===== config.mk =====
export PLATFORM = asap7
export DESIGN_NAME = debug_step_ctrl_flat
export DESIGN_NICKNAME = d
export VERILOG_FILES = /design/src/rtl/debug_pkg.sv /design/src/rtl/debug_step_ctrl_if.sv /design/src/rtl/dbg_timeout_cnt.sv /design/src/rtl/debug_step_ctrl.sv /design/src/flat_wrapper.sv
export SDC_FILE = /design/constraint.sdc
export NUM_CORES = 1
export LEC_CHECK = 0
export ABC_AREA = 1
export BUFFER_PORTS_ARGS = -buffer_cell BUFx2_ASAP7_75t_R
export CAP_MARGIN = 20
export CORE_MARGIN = 0.75
export CORE_UTILIZATION = 50
export CORNER = WC
export CTS_BUF_LIST = BUFx4_ASAP7_75t_R BUFx8_ASAP7_75t_R
export CTS_CLUSTER_DIAMETER = 20
export DETAILED_ROUTE_END_ITERATION = 7
export GPL_TIMING_DRIVEN = 0
export PLACE_DENSITY = 0.8
export SYNTH_ARGS = -nofsm -noshare
export SYNTH_HDL_FRONTEND = slang
export SYNTH_SLANG_ARGS = --single-unit

===== constraint.sdc =====
# times in ps, capacitances in fF
create_clock -name clk -period 514 [get_ports clk]
set_clock_uncertainty 10 [all_clocks]
set_input_delay 102.8 -clock clk [delete_from_list [all_inputs] [get_ports clk]]
set_output_delay 102.8 -clock clk [all_outputs]
set_load 2 [all_outputs]

===== src/rtl/debug_pkg.sv =====
// Shared debug-unit definitions: FSM state codes, command opcodes and command field layout.
// Also used by the debug data sender and the UART command path.
package debug_pkg;

  localparam int unsigned DBG_CMD_W   = 8;
  localparam int unsigned DBG_OP_W    = 2;
  localparam int unsigned DBG_OP_LSB  = DBG_CMD_W - DBG_OP_W;
  localparam int unsigned DBG_CNT_LSB = 0;
  localparam int unsigned DBG_CNT_W   = DBG_CMD_W - DBG_OP_W;

  typedef enum logic [2:0] {
    ST_IDLE      = 3'd0,
    ST_WAIT_CMD  = 3'd1,
    ST_STEP      = 3'd2,
    ST_RUN       = 3'd3,
    ST_SEND      = 3'd4,
    ST_WAIT_SEND = 3'd5,
    ST_DONE      = 3'd6
  } dbg_state_e;

  typedef enum logic [DBG_OP_W-1:0] {
    OP_STEP  = 2'b00,
    OP_RUN   = 2'b01,
    OP_ABORT = 2'b10,
    OP_RSVD  = 2'b11
  } dbg_op_e;

endpackage


===== src/rtl/debug_step_ctrl_if.sv =====
// Signal bundle between debug_step_ctrl and the UART / pipeline / snapshot-sender side.
// With STEP_BREAKPOINT_EN defined the PC breakpoint inputs are added.
interface debug_step_ctrl_if #(
  parameter int unsigned CMD_W      = 8,
  parameter int unsigned STEP_CNT_W = 16,
  parameter int unsigned PC_W       = 32
) ();

  logic                  is_start;
  logic [CMD_W-1:0]      i_rx_data;
  logic                  is_rx_done;
  logic                  is_stop_pipe;
  logic                  is_done_send;
  logic                  os_step;
  logic                  os_start_send;
  logic                  os_done;
  logic                  os_cmd_err;
  logic                  os_send_tout;
  logic [STEP_CNT_W-1:0] o_step_cnt;
`ifdef STEP_BREAKPOINT_EN
  logic [PC_W-1:0]       i_pc;
  logic [PC_W-1:0]       i_bp_addr;
  logic                  is_bp_en;
`else
  localparam int unsigned unused_pc_w = PC_W;
`endif

  modport slave (
`ifdef STEP_BREAKPOINT_EN
    input  i_pc, i_bp_addr, is_bp_en,
`endif
    input  is_start, i_rx_data, is_rx_done, is_stop_pipe, is_done_send,
    output os_step, os_start_send, os_done, os_cmd_err, os_send_tout, o_step_cnt
  );

  modport master (
`ifdef STEP_BREAKPOINT_EN
    output i_pc, i_bp_addr, is_bp_en,
`endif
    output is_start, i_rx_data, is_rx_done, is_stop_pipe, is_done_send,
    input  os_step, os_start_send, os_done, os_cmd_err, os_send_tout, o_step_cnt
  );

endinterface


===== src/rtl/dbg_timeout_cnt.sv =====
// Send-timeout counter: tc_o flags the TIMEOUT_CYC-th enabled cycle since the last clear.
// TIMEOUT_CYC = 0 builds no counter; tc_o is tied low.
module dbg_timeout_cnt #(
  parameter int unsigned TIMEOUT_CYC = 0
) (
  input  logic clk,
  input  logic rst,
  input  logic clr_i,
  input  logic en_i,
  output logic tc_o
);

  if (TIMEOUT_CYC == 0) begin : g_off
    logic unused_in;
    assign unused_in = ^{clk, rst, clr_i, en_i};
    assign tc_o      = 1'b0;
  end else begin : g_on
    localparam int unsigned CW = (TIMEOUT_CYC > 1) ? $clog2(TIMEOUT_CYC) : 1;

    logic [CW-1:0] cnt_q, cnt_d;

    assign tc_o = en_i && (cnt_q == CW'(TIMEOUT_CYC - 1));

    always_comb begin
      cnt_d = cnt_q;
      if (clr_i) begin
        cnt_d = '0;
      end else if (en_i) begin
        cnt_d = tc_o ? '0 : cnt_q + CW'(1);
      end
    end

    always_ff @(posedge clk or negedge rst) begin
      if (!rst) cnt_q <= '0;
      else      cnt_q <= cnt_d;
    end
  end

endmodule


===== src/rtl/debug_step_ctrl.sv =====
// Debug step controller: decodes UART commands, steps/runs the pipeline, then hands off to the
// snapshot sender. Optional PC breakpoint enabled by defining STEP_BREAKPOINT_EN.
module debug_step_ctrl
  import debug_pkg::*;
#(
  parameter int unsigned CMD_W       = DBG_CMD_W,
  parameter int unsigned STEP_CNT_W  = 16,
  parameter int unsigned TIMEOUT_CYC = 0,
  parameter int unsigned PC_W        = 32
) (
  input logic              clk,
  input logic              rst,
  debug_step_ctrl_if.slave bus
);

  localparam int unsigned N_W         = CMD_W - DBG_OP_W;
  localparam int unsigned unused_pc_w = PC_W;

  dbg_state_e            state_q, state_d;
  logic [N_W-1:0]        remain_q, remain_d;
  logic                  halted_q, halted_d;
  logic [STEP_CNT_W-1:0] cnt_q, cnt_d;
  logic                  step_q, step_d;
  logic                  send_q, send_d;
  logic                  done_q, done_d;
  logic                  err_q, err_d;
  logic                  tout_q, tout_d;
  logic                  tmo_clr, tmo_en, tmo_tc;
  logic                  bp_hit;
  dbg_op_e               op;
  logic [N_W-1:0]        n_cmd;

  assign op    = dbg_op_e'(bus.i_rx_data[CMD_W-1 -: DBG_OP_W]);
  assign n_cmd = bus.i_rx_data[N_W-1:0];

`ifdef STEP_BREAKPOINT_EN
  assign bp_hit = bus.is_bp_en && step_q && (bus.i_pc == bus.i_bp_addr);
`else
  assign bp_hit = 1'b0;
`endif

  dbg_timeout_cnt #(.TIMEOUT_CYC(TIMEOUT_CYC)) u_tmo (
    .clk   (clk),
    .rst   (rst),
    .clr_i (tmo_clr),
    .en_i  (tmo_en),
    .tc_o  (tmo_tc)
  );

  always_comb begin
    state_d  = state_q;
    remain_d = remain_q;
    halted_d = halted_q;
    cnt_d    = cnt_q;
    step_d   = 1'b0;
    send_d   = 1'b0;
    err_d    = 1'b0;
    tout_d   = 1'b0;
    tmo_clr  = 1'b0;
    tmo_en   = 1'b0;
    unique case (state_q)
      ST_IDLE, ST_DONE: begin
        if (bus.is_start) begin
          state_d  = ST_WAIT_CMD;
          cnt_d    = '0;
          halted_d = 1'b0;
        end
      end
      ST_WAIT_CMD: begin
        if (bus.is_rx_done) begin
          unique case (op)
            OP_STEP: begin
              remain_d = (n_cmd == '0) ? N_W'(1) : n_cmd;
              state_d  = ST_STEP;
            end
            OP_RUN:   state_d = ST_RUN;
            OP_ABORT: state_d = ST_DONE;
            OP_RSVD:  err_d   = 1'b1;
          endcase
        end
      end
      // A stop or breakpoint refers to the step already visible on os_step, so the one being
      // decided this cycle is withheld.
      ST_STEP: begin
        if (bus.is_stop_pipe) begin
          halted_d = 1'b1;
          state_d  = ST_SEND;
        end else if (bp_hit) begin
          state_d = ST_SEND;
        end else begin
          step_d   = 1'b1;
          cnt_d    = cnt_q + STEP_CNT_W'(1);
          remain_d = remain_q - N_W'(1);
          if (remain_q == N_W'(1)) state_d = ST_SEND;
        end
      end
      ST_RUN: begin
        if (bus.is_stop_pipe) begin
          halted_d = 1'b1;
          state_d  = ST_SEND;
        end else if (bp_hit) begin
          state_d = ST_SEND;
        end else begin
          step_d = 1'b1;
          cnt_d  = cnt_q + STEP_CNT_W'(1);
        end
      end
      ST_SEND: begin
        send_d  = 1'b1;
        tmo_clr = 1'b1;
        state_d = ST_WAIT_SEND;
        // Halt reported alongside the final burst step is seen here.
        if (bus.is_stop_pipe && step_q) halted_d = 1'b1;
      end
      ST_WAIT_SEND: begin
        tmo_en = 1'b1;
        if (bus.is_done_send) begin
          state_d = halted_q ? ST_DONE : ST_WAIT_CMD;
        end else if (tmo_tc) begin
          tout_d  = 1'b1;
          state_d = ST_SEND;
        end
      end
      default: state_d = ST_IDLE;
    endcase
    done_d = (state_d == ST_DONE);
  end

  always_ff @(posedge clk or negedge rst) begin
    if (!rst) begin
      state_q  <= ST_IDLE;
      remain_q <= '0;
      halted_q <= 1'b0;
      cnt_q    <= '0;
      step_q   <= 1'b0;
      send_q   <= 1'b0;
      done_q   <= 1'b0;
      err_q    <= 1'b0;
      tout_q   <= 1'b0;
    end else begin
      state_q  <= state_d;
      remain_q <= remain_d;
      halted_q <= halted_d;
      cnt_q    <= cnt_d;
      step_q   <= step_d;
      send_q   <= send_d;
      done_q   <= done_d;
      err_q    <= err_d;
      tout_q   <= tout_d;
    end
  end

  assign bus.os_step       = step_q;
  assign bus.os_start_send = send_q;
  assign bus.os_done       = done_q;
  assign bus.os_cmd_err    = err_q;
  assign bus.os_send_tout  = tout_q;
  assign bus.o_step_cnt    = cnt_q;

endmodule


===== src/flat_wrapper.sv =====
// flat-port wrapper written by rule: the top's interface ports become plain ports
module debug_step_ctrl_flat import debug_pkg::*;
#(
  parameter int unsigned CMD_W       = DBG_CMD_W,
  parameter int unsigned STEP_CNT_W  = 16,
  parameter int unsigned TIMEOUT_CYC = 0,
  parameter int unsigned PC_W        = 32
)
  (clk, rst, bus_is_start, bus_i_rx_data, bus_is_rx_done, bus_is_stop_pipe, bus_is_done_send, bus_os_step, bus_os_start_send, bus_os_done, bus_os_cmd_err, bus_os_send_tout, bus_o_step_cnt);
  debug_step_ctrl_if #(.CMD_W(CMD_W), .STEP_CNT_W(STEP_CNT_W), .PC_W(PC_W)) bus_i ();
  input logic clk;
  input logic rst;
  input wire logic [$bits(bus_i.is_start)-1:0] bus_is_start;
  input wire logic [$bits(bus_i.i_rx_data)-1:0] bus_i_rx_data;
  input wire logic [$bits(bus_i.is_rx_done)-1:0] bus_is_rx_done;
  input wire logic [$bits(bus_i.is_stop_pipe)-1:0] bus_is_stop_pipe;
  input wire logic [$bits(bus_i.is_done_send)-1:0] bus_is_done_send;
  output wire logic [$bits(bus_i.os_step)-1:0] bus_os_step;
  output wire logic [$bits(bus_i.os_start_send)-1:0] bus_os_start_send;
  output wire logic [$bits(bus_i.os_done)-1:0] bus_os_done;
  output wire logic [$bits(bus_i.os_cmd_err)-1:0] bus_os_cmd_err;
  output wire logic [$bits(bus_i.os_send_tout)-1:0] bus_os_send_tout;
  output wire logic [$bits(bus_i.o_step_cnt)-1:0] bus_o_step_cnt;
  assign bus_i.is_start = bus_is_start;
  assign bus_i.i_rx_data = bus_i_rx_data;
  assign bus_i.is_rx_done = bus_is_rx_done;
  assign bus_i.is_stop_pipe = bus_is_stop_pipe;
  assign bus_i.is_done_send = bus_is_done_send;
  assign bus_os_step = bus_i.os_step;
  assign bus_os_start_send = bus_i.os_start_send;
  assign bus_os_done = bus_i.os_done;
  assign bus_os_cmd_err = bus_i.os_cmd_err;
  assign bus_os_send_tout = bus_i.os_send_tout;
  assign bus_o_step_cnt = bus_i.o_step_cnt;
  debug_step_ctrl #(.CMD_W(CMD_W), .STEP_CNT_W(STEP_CNT_W), .TIMEOUT_CYC(TIMEOUT_CYC), .PC_W(PC_W)) u_core (.clk(clk), .rst(rst), .bus(bus_i));
endmodule

# After elaboration in Yosys (flattened, before gate mapping)
# Cells that the tools add are included.
# Widths: inputs -> output; s select.
[word_totals]
regBits = 30
latchBits = 0
mem_bits_rw = 0
romBits = 0
wordCells = 67
memories = 0
[op_classes]
n_addsub = 2
mul = 0
div = 0
magnitude_cmp = 0
n_eq_ne = 18
n_shift = 0
n_mux = 27
bitwise_logic = 0
n_reduce_logical = 12
[ops]
columns = ["cell", "count"]
rows = [
  ["$mux 16", 2],
  ["$pmux 16 s2", 1],
  ["$mux 6", 4],
  ["$mux 3", 7],
  ["$pmux 3 s6", 1],
  ["$add 16x1->16 const B", 1],
  ["$eq 3x3->1 const B", 4],
  ["$pmux 6 s2", 1],
  ["$ne 2x2->1 const B", 5],
  ["$mux 1", 9],
  ["$pmux 3 s3", 1],
  ["$reduce_and 4->1", 2],
  ["$eq 3x2->1 const B", 2],
  ["$eq 6x1->1 const B", 1],
  ["$logic_not 6->1", 1],
  ["$sub 6x1->6 const B", 1],
  ["$eq 2x2->1 const B", 2],
  ["$ne 2x1->1 const B", 2],
  ["$reduce_bool 2->1", 2],
  ["$reduce_or 2->1", 2],
  ["$eq 3x1->1 const B", 1],
  ["$logic_not 3->1", 1],
  ["$pmux 1 s3", 1],
  ["$reduce_and 3->1", 1],
  ["other kinds (4)", 4],
]

# Depth between registers and ports, before layout
# Gate-level depths: netlist of run 1.
[logic_depth]
word_depth = 5
depth_mapped = 8
ltp_nobuf = 8

# Modules after synthesis
# Synthesis of run 1 repeated with hierarchy kept, for this count alone.
[hier_totals]
cells_unflattened = 273
hier_area_um2 = 33.709
[modules_own_cells]
columns = ["mod", "instances", "cells_per_inst", "area_each_um2", "seq_area_each_um2"]
rows = [
  ["debug_step_ctrl", 1, 271, 33.592, 11.751],
  ["dbg_timeout_cnt", 1, 2, 0.117, 0.000],
]

# Least setup slack after synthesis of run 1
# Ideal clock, no wire load.
[synth_path]
path_type = "register -> register"
startpoint = "reg u_core.state_q[1]"
endpoint = "reg u_core.cnt_q[7] (netlist: u_core.bus.o_step_cnt[7])"
setup_ps = 36.2
arrival_ps = 426.2
required_time_ps = 467.8
setup_slack_ps = 41.5
stages_incl_launch_ff = 9
n_path_buf = 0
period_less_slack_ps = 472.5
path_cell_list = "DFFASRHQNx1 > INVx2 > NAND2x2 > INVx2 > NOR2x1 > AOI21x1 > NOR2x2 > XOR2x2 > NOR2x2"
[synth_via]
elab_chain_cells = 4
word_cells_on_any_way = 11
cone_classes = "eq/ne (5); mux (1); reduce/logical (5)"
[synth_rtl]
columns = ["item", "line", "text"]
rows = [
  ["start, declared", "debug_step_ctrl.sv:19", "dbg_state_e state_q, state_d;"],
  ["start signal, assigned", "debug_step_ctrl.sv:141", "state_q <= state_d;"],
  ["$eq 3x2->1, or another cell as far along", "debug_step_ctrl.sv:61", "unique case (state_q)"],
  ["$reduce_or 2->1, on equally long branches", "n/a", ""],
  ["$ne 2x2->1 (no line) or $reduce_bool 2->1 (tied branches)", "n/a", ""],
  ["$reduce_and 3->1 (no line)", "n/a", ""],
  ["end signal, assigned", "debug_step_ctrl.sv:144", "cnt_q <= cnt_d;"],
  ["end, declared", "debug_step_ctrl.sv:22", "logic [STEP_CNT_W-1:0] cnt_q, cnt_d;"],
]
# Several ways; a longest one is shown, not always the timed one.
# A chain may end at the register's enable or synchronous reset.

# Final worst setup path of run 1
[layout_path]
startpoint = "reg u_core.state_q[0]"
endpoint = "reg u_core.remain_q[0]"
[layout_via]
elab_chain_cells = 3
word_cells_on_any_way = 8
cone_classes = "eq/ne (5); mux (1); reduce/logical (2)"
[layout_rtl]
columns = ["item", "line", "text"]
rows = [
  ["$eq 3x1->1 or $eq 3x2->1 (tied branches)", "debug_step_ctrl.sv:61", ""],
  ["$ne 2x2->1 (no line) or $reduce_bool 2->1 (tied branches)", "n/a", ""],
  ["$reduce_and 4->1 (no line)", "n/a", ""],
  ["end signal, assigned", "debug_step_ctrl.sv:142", "remain_q <= remain_d;"],
  ["end, declared", "debug_step_ctrl.sv:20", "logic [N_W-1:0] remain_q, remain_d;"],
]
# Several ways; a longest one is shown, not always the timed one.

==> impl_metrics.tcl, run 1 <==
set metrics [dict create \
    core_area_um2 57.56 \
    place_congestion 0.5221 \
    synth_area_per_cell_um2 0.1263 \
    fin_area_um2 35.84 \
    clock_path_buffers 2 \
    n_fill_cell 340 \
    ys_warn_count 1 \
    detailroute.via_count 2052 \
    crit_slowest_cell "DFFASRHQNx1" \
    reg2reg_depth 7 \
    fin_crit_sh 0.9315 \
    drt_drc_violations_left 0 \
    synth_area_leader_cell "DFFASRHQNx1" \
    routed-wl-m4_um 41 \
    placed_cell_area_um2 34.61 \
    worstReg2RegStart "u_core.state_q[0]" \
    final_cell_mix "44 x INVx1, 40 x BUFx2, 32 x NOR2x1" \
    setup_tns_ps 0 \
    grt_pass1_wl_um 837 \
    ys_seq_area_frac 0.3881 \
    crit_chain "INVx2 -> NAND3x1 -> OR3x1 -> NAND2x1 -> INVx1 -> NAND2x1 -> OAI21x1" \
    leakage_nw 362.2 \
    final_nets 319 \
    area_growth_pct 22.29 \
    port-buffer-count 33 \
    min_from "bus_is_rx_done" \
    cts_buffers 5 \
    drive_gt1_frac 0.2745 \
    ys_types 29 \
    reg2reg_to "u_core.remain_q[0]" \
    synth_compound_area_frac 0.2104 \
    slowest_delay_ps 125 \
    crit_fanout 8 \
    status "finished, final reports clean" \
    hold_end "u_core.bus.os_cmd_err" \
    setup_ws_ps 35.19 \
    synthSimpleGateAreaFrac 0.2811 \
    finalHoldViolations 0 \
    grt_pass1_vias 2012 \
    whs_ps 39.59 \
    multi_input_area_um2 15.21 \
    top_layer "M5" \
    globalRouteOverflowTotal 0 \
    dr_wl_m3_um 251 \
    hold_depth 2 \
    ios 35 \
    initial_core_util 0.5091 \
    synth_comb_area_leader "simple AND/OR/NAND/NOR gates" \
    dp.final_hpwl_um 379.5 \
    finalSetupViolCount 0 \
    fmax_mhz 2089 \
    antenna_cells 0 \
    ctsRootBufferMaster "BUFx4" \
    avgViaCountPerCell 5.669 \
    dr.pass1.iters 2 \
    hold_path_class "input port to flip-flop" \
    numClockSinks 30 \
    netlist_area_um2 29.31 \
    crit_path_start_kind "flip-flop" \
    min_period_ps 478.8 \
    layout_commonest_cell "INVx1" \
    clock_latency_ps 79 \
    critPathKind "flip-flop to flip-flop" \
    critPathCaptureType "flip-flop" \
    crit_family "simple AND/OR/NAND/NOR gates" \
    synth_top_cell_area_share 0.3881 \
    drt_iter0_drc 25 \
    dieWidth_um 9.155 \
    max_slew_margin 0.3671 \
    wl_per_cell_um 1.329 \
    synth-adder-area-share 0 \
    cts.clk_slew.worst_paths_ps 29 \
    ant_nets 0 \
    rrSetupSlack_ps 35 \
    crit_required_ps 573 \
    cts_max_level 2 \
    power.density_nw_per_um2 6746 \
    ys_ff_latch 30 \
    cts_tree "done" \
    grt_setup_unrepaired "no" \
    wl_um 481 \
    postCtsHoldBufs 0 \
    arrival_ps 538 \
    synth_area_leaders "DFFASRHQNx1 39%, NOR2x1 9.6%, INVx1 6.7%" \
    vdd_ir_drop_max_mv 2.052 \
    die_h_um 9.155 \
    worst_pin_slew_ps 202.5 \
    synthXorXnorAreaFrac 0.02736 \
    slew_violations 0 \
    row_count 28 \
    p_total_mw 0.2418 \
    drt-m2-wl_um 176 \
    maxCapViolCount 0 \
    netlist_instances 232 \
    dpl_worst_slack_ps 4.474 \
    path_common_cell "NAND2x1" \
    grt_max_degree 31 \
    cp_num_buf_inv 2 \
    layout.area.seq_um2 11.37 \
    die-area_um2 83.81 \
    grt_util_all_layers 0.07758 \
]
[routing by layer]
metal	GRT usage	up-vias
M3	0.1620	94
M4	0.03116	21
M7	0	-
M6	0	0
M5	0.02412	0
M2	0.1590	1098
M1	-	839
[state kept, by name (all words and copies together) (netlist names)]
signal	flops
u_core.bus.o_step_cnt	16
u_core.bus.os_cmd_err	1
u_core.bus.os_done	1
u_core.bus.os_start_send	1
u_core.bus.os_step	1
u_core.halted_q	1
u_core.remain_q	6
u_core.state_q	3
[cells in the mapped netlist]
master and n:
INVx4 1, INVx1 45, NOR3x1 3, DFFASRHQNx1 30, OA211x2 1, XNOR2x2 2, AOI21x1 10, TIELOx1 1
OA21x2 9, NOR2x2 2, AO21x1 15, NAND2x1 21, NAND3x1 5, INVx2 3, TIEHIx1 1, AND2x2 9
AOI22x1 1, AND3x1 5, NOR2x1 32, AND5x1 1, XOR2x2 3, BUFx4f 1, BUFx2 4, OAI21x1 14
NAND2x2 1, OAI22x1 6, OR2x2 1, AND3x2 1, OR3x1 4
[where the power goes]
group | switching (mW) | leakage [nW] | internal [mW]
logic | 0.0733 | 287 | 0.0549
clock network | 0.0187 | 13.9 | 0.0219
registers | 0.0126 | 60.9 | 0.0601
total | 0.105 | 362 | 0.137
[final cells by class]
| type | instances | area share |
|---|---|---|
| Timing Repair Buffer | 37 | 0.07730 |
| Tie cell | 31 | 0.03784 |
| Buffer | 5 | 0.01139 |
| Clock inverter | 1 | 0.001627 |
| Clock buffer | 7 | 0.02197 |
| Multi-Input combinational cell | 146 | 0.4243 |
| Tap cell | 56 | 0.04557 |
| Sequential cell | 30 | 0.3173 |
| Inverter | 49 | 0.06265 |
[logic make-up (layout without fill, tap and decap cells)]
kind of cell,count (synthesis),count (layout)
and+or+nand+nor,85,85
AOI/OAI and AO/OA,56,56
buffers and inverters,54,99
DFF,30,30
xor gates and xnor gates,5,5
other,2,31
[worst max-delay path by stage]
stage / from / end / slack, ps / cells after the start
2_1_floorplan: u_core.state_q[1] / u_core.bus.o_step_cnt[7] / 42 / 8
3_3_place_gp: u_core.state_q[1] / u_core.bus.o_step_cnt[7] / 9 / 8
3_5_place_dp: u_core.state_q[1] / u_core.bus.o_step_cnt[7] / 4 / 8
4_1_cts: u_core.state_q[1] / u_core.bus.o_step_cnt[7] / 5 / 8
5_1_grt: u_core.state_q[0] / u_core.remain_q[0] / 13 / 7
6_report: u_core.state_q[0] / u_core.remain_q[0] / 35 / 7
[repair_timing]
action / CTS / global route
setup buffers: 0 / 4
resized for setup: 0 / 1
hold endpoints to repair: 0 / 0
setup endpoints to repair: 0 / 6
[per-stage QoR]
step             util  instances
5_1_grt        0.6226        362
2_1_floorplan       -        261
4_1_cts        0.6160        358
6_report       0.6226        362
3_5_place_dp   0.6013        350
3_3_place_gp   0.6013        350
No activity file was read; power rests on OpenSTA's default activity.
==> inputs of run 2 (changes only) <==
Settings changed: PLACE_DENSITY 0.8 to 0.73, REMOVE_ABC_BUFFERS from default to 1, TNS_END_PERCENT from default to 1.
==> run 2 against run 1 <==
  * Non-clock buffer count shrank 6
  * Combinational power is essentially flat
  * Utilization shrank 0.58 points
  * Wire length grew 1.5%
  * Sequential share of layout area grew 0.30 points
  * Critical path type unchanged
  * Final cell count shrank 1.7%
  * Hold slack gained 1.1 ps
  * Setup slack lost 14 ps
  * Sequential power grew 2%
==> impl_metrics.tcl, run 2 (synthesis gave the netlist of run 1 again) <==
set metrics [dict create \
    postCtsHoldBufs 0 \
    crit_chain "NAND2x2 -> NOR2x2 -> NAND2x1 -> NAND2x1 -> INVx2 -> NAND2x1 -> OAI21x1" \
    ios 35 \
    dpl.cell_count 345 \
    crit_family "simple AND/OR/NAND/NOR gates" \
    drt_iter0_drc 14 \
    row_count 28 \
    power.density_nw_per_um2 6763 \
    whs_ps 40.70 \
    cts.clk_slew.worst_paths_ps 29 \
    cp_num_buf_inv 1 \
    wl_per_cell_um 1.371 \
    hold_end "u_core.bus.os_cmd_err" \
    globalRouteOverflowTotal 0 \
    status "finished, final reports clean" \
    port-buffer-count 33 \
    critPathKind "flip-flop to flip-flop" \
    fmax_mhz 2029 \
    grt_setup_unrepaired "no" \
    dieWidth_um 9.155 \
    rrSetupSlack_ps 21 \
    slew_violations 0 \
    drive_gt1_frac 0.2700 \
    leakage_nw 354.9 \
    clock_latency_ps 78 \
    largest_reg_flops 16 \
    grtUsagem3 0.1568 \
    fin_crit_sh 0.9591 \
    grt_util_all_layers 0.07651 \
    min_period_ps 493.0 \
    path_common_cell "NAND2x1" \
    die-area_um2 83.81 \
    grt_pass1_wl_um 848 \
    hold_depth 2 \
    final_nets 313 \
    crit_path_start_kind "flip-flop" \
    grt_util_m2 0.1650 \
    arrival_ps 528 \
    fin_area_um2 35.50 \
    finalHoldViolations 0 \
    clock_path_buffers 2 \
    numClockSinks 30 \
    final_cell_mix "43 x INVx1, 34 x BUFx2, 30 x NOR2x1, 30 x DFFASRHQNx1, 30 x TIEHIx1" \
    wl_um 488 \
    p_sw_frac 0.4364 \
    avgViaCountPerCell 5.837 \
    crit_fanout 12 \
    area_growth_pct 21.14 \
    dr.pass1.iters 3 \
    detailroute.via_count 2078 \
    combinationalPowerShare 0.522 \
    place_congestion 0.5146 \
    cts_buffers 5 \
    crit_slowest_cell "DFFASRHQNx1" \
    final_cells 356 \
    busiest_layer "M2" \
    layout_commonest_cell "INVx1" \
    min_from "bus_is_rx_done" \
    use_m4 0.02637 \
    drt_drc_violations_left 0 \
    p_total_mw 0.2401 \
    grt_max_degree 31 \
    max_slew_margin 0.3806 \
    die_h_um 9.155 \
    worst_pin_slew_ps 198.2 \
    dp.final_hpwl_um 376.9 \
    clkPwrFrac 0.168 \
    placed_cell_area_um2 34.20 \
    grt_pass1_vias 1997 \
    core_area_um2 57.56 \
    maxCapViolCount 0 \
    hold_path_class "input port to flip-flop" \
    reg2reg_depth 7 \
    finalSetupViolCount 0 \
    cts_max_level 2 \
    cts_tree "done" \
    worstReg2RegStart "u_core.state_q[2]" \
    pwr-share-seq 0.310 \
    p_int_mw 0.1350 \
    initial_core_util 0.5091 \
    slowest_delay_ps 135 \
    reg2reg_to "u_core.remain_q[4]" \
    crit_required_ps 549 \
    ant_nets 0 \
    final_util 0.6168 \
    antenna_cells 0 \
    ctsRootBufferMaster "BUFx4" \
    p_sw_mw 0.1048 \
    vdd_ir_drop_max_mv 1.728 \
    critPathCaptureType "flip-flop" \
]
run 2: cell types whose count changed in the layout (fill, tap and decap cells not counted), sizes merged:
cell	previous run	this run
BUF	49	43
run 2: worst max-delay path by stage:
stage                      start                        to  slack (ps)  depth (start not counted)
2_1_floorplan  u_core.state_q[2]  u_core.bus.o_step_cnt[7]          -8                          6
3_3_place_gp   u_core.state_q[2]  u_core.bus.o_step_cnt[7]         -64                          6
3_5_place_dp   u_core.state_q[2]  u_core.bus.o_step_cnt[7]         -67                          6
4_1_cts        u_core.state_q[1]  u_core.bus.o_step_cnt[4]          -2                          8
5_1_grt        u_core.state_q[2]        u_core.remain_q[4]           3                          7
6_report       u_core.state_q[2]        u_core.remain_q[4]          21                          7
run 2: worst register-to-register path, delay by kind of cell, from the launching register on:
| family | cells | stage delay [ps] |
|---|---|---|
| and+or+nand+nor | 5 | 253 |
| AOI/OAI and AO/OA | 1 | 14 |
| buffers and inverters | 1 | 50 |
| DFF | 1 | 135 |
run 2: area by class of cell:
class,count,area [µm²]
fillers,340,22.06
multi-input cells,146,15.32
flip-flops and latches,30,11.37
repair buffers,36,2.712
inverters,49,2.260
well taps,56,1.633
tie cells,31,1.356
clock buffers,7,0.7873
clock inverters,1,0.05832
run 2: stage by stage:
stage | setup slack (ps) | setup TNS, ps
2_1_floorplan | -7.816 | -12.95
3_3_place_gp | -63.67 | -555.3
3_5_place_dp | -67.09 | -649.5
4_1_cts | -2.440 | -2.440
5_1_grt | 2.558 | 0
6_report | 21.05 | 0
run 2: per-layer routing:
layer | vias up | wire, µm
M2 | 1127 | 185
M5 | 0 | 15
M3 | 100 | 251
M6 | 0 | 0
M4 | 24 | 36
M7 | - | 0
M1 | 827 | -
run 2: power by group through the flow:
stage	logic [mW]	registers [mW]	clock network [mW]
2_1_floorplan	0.103	0.0739	0
3_3_place_gp	0.119	0.0754	0
3_5_place_dp	0.120	0.0756	0
4_1_cts	0.125	0.0746	0.0409
5_1_grt	0.133	0.0756	0.0430
6_report	0.125	0.0745	0.0403
run 2: what timing repair did:
action                     CTS  global route
resized for setup            1             3
cloned                       0             0
setup endpoints to repair   19            13
setup buffers                3             0
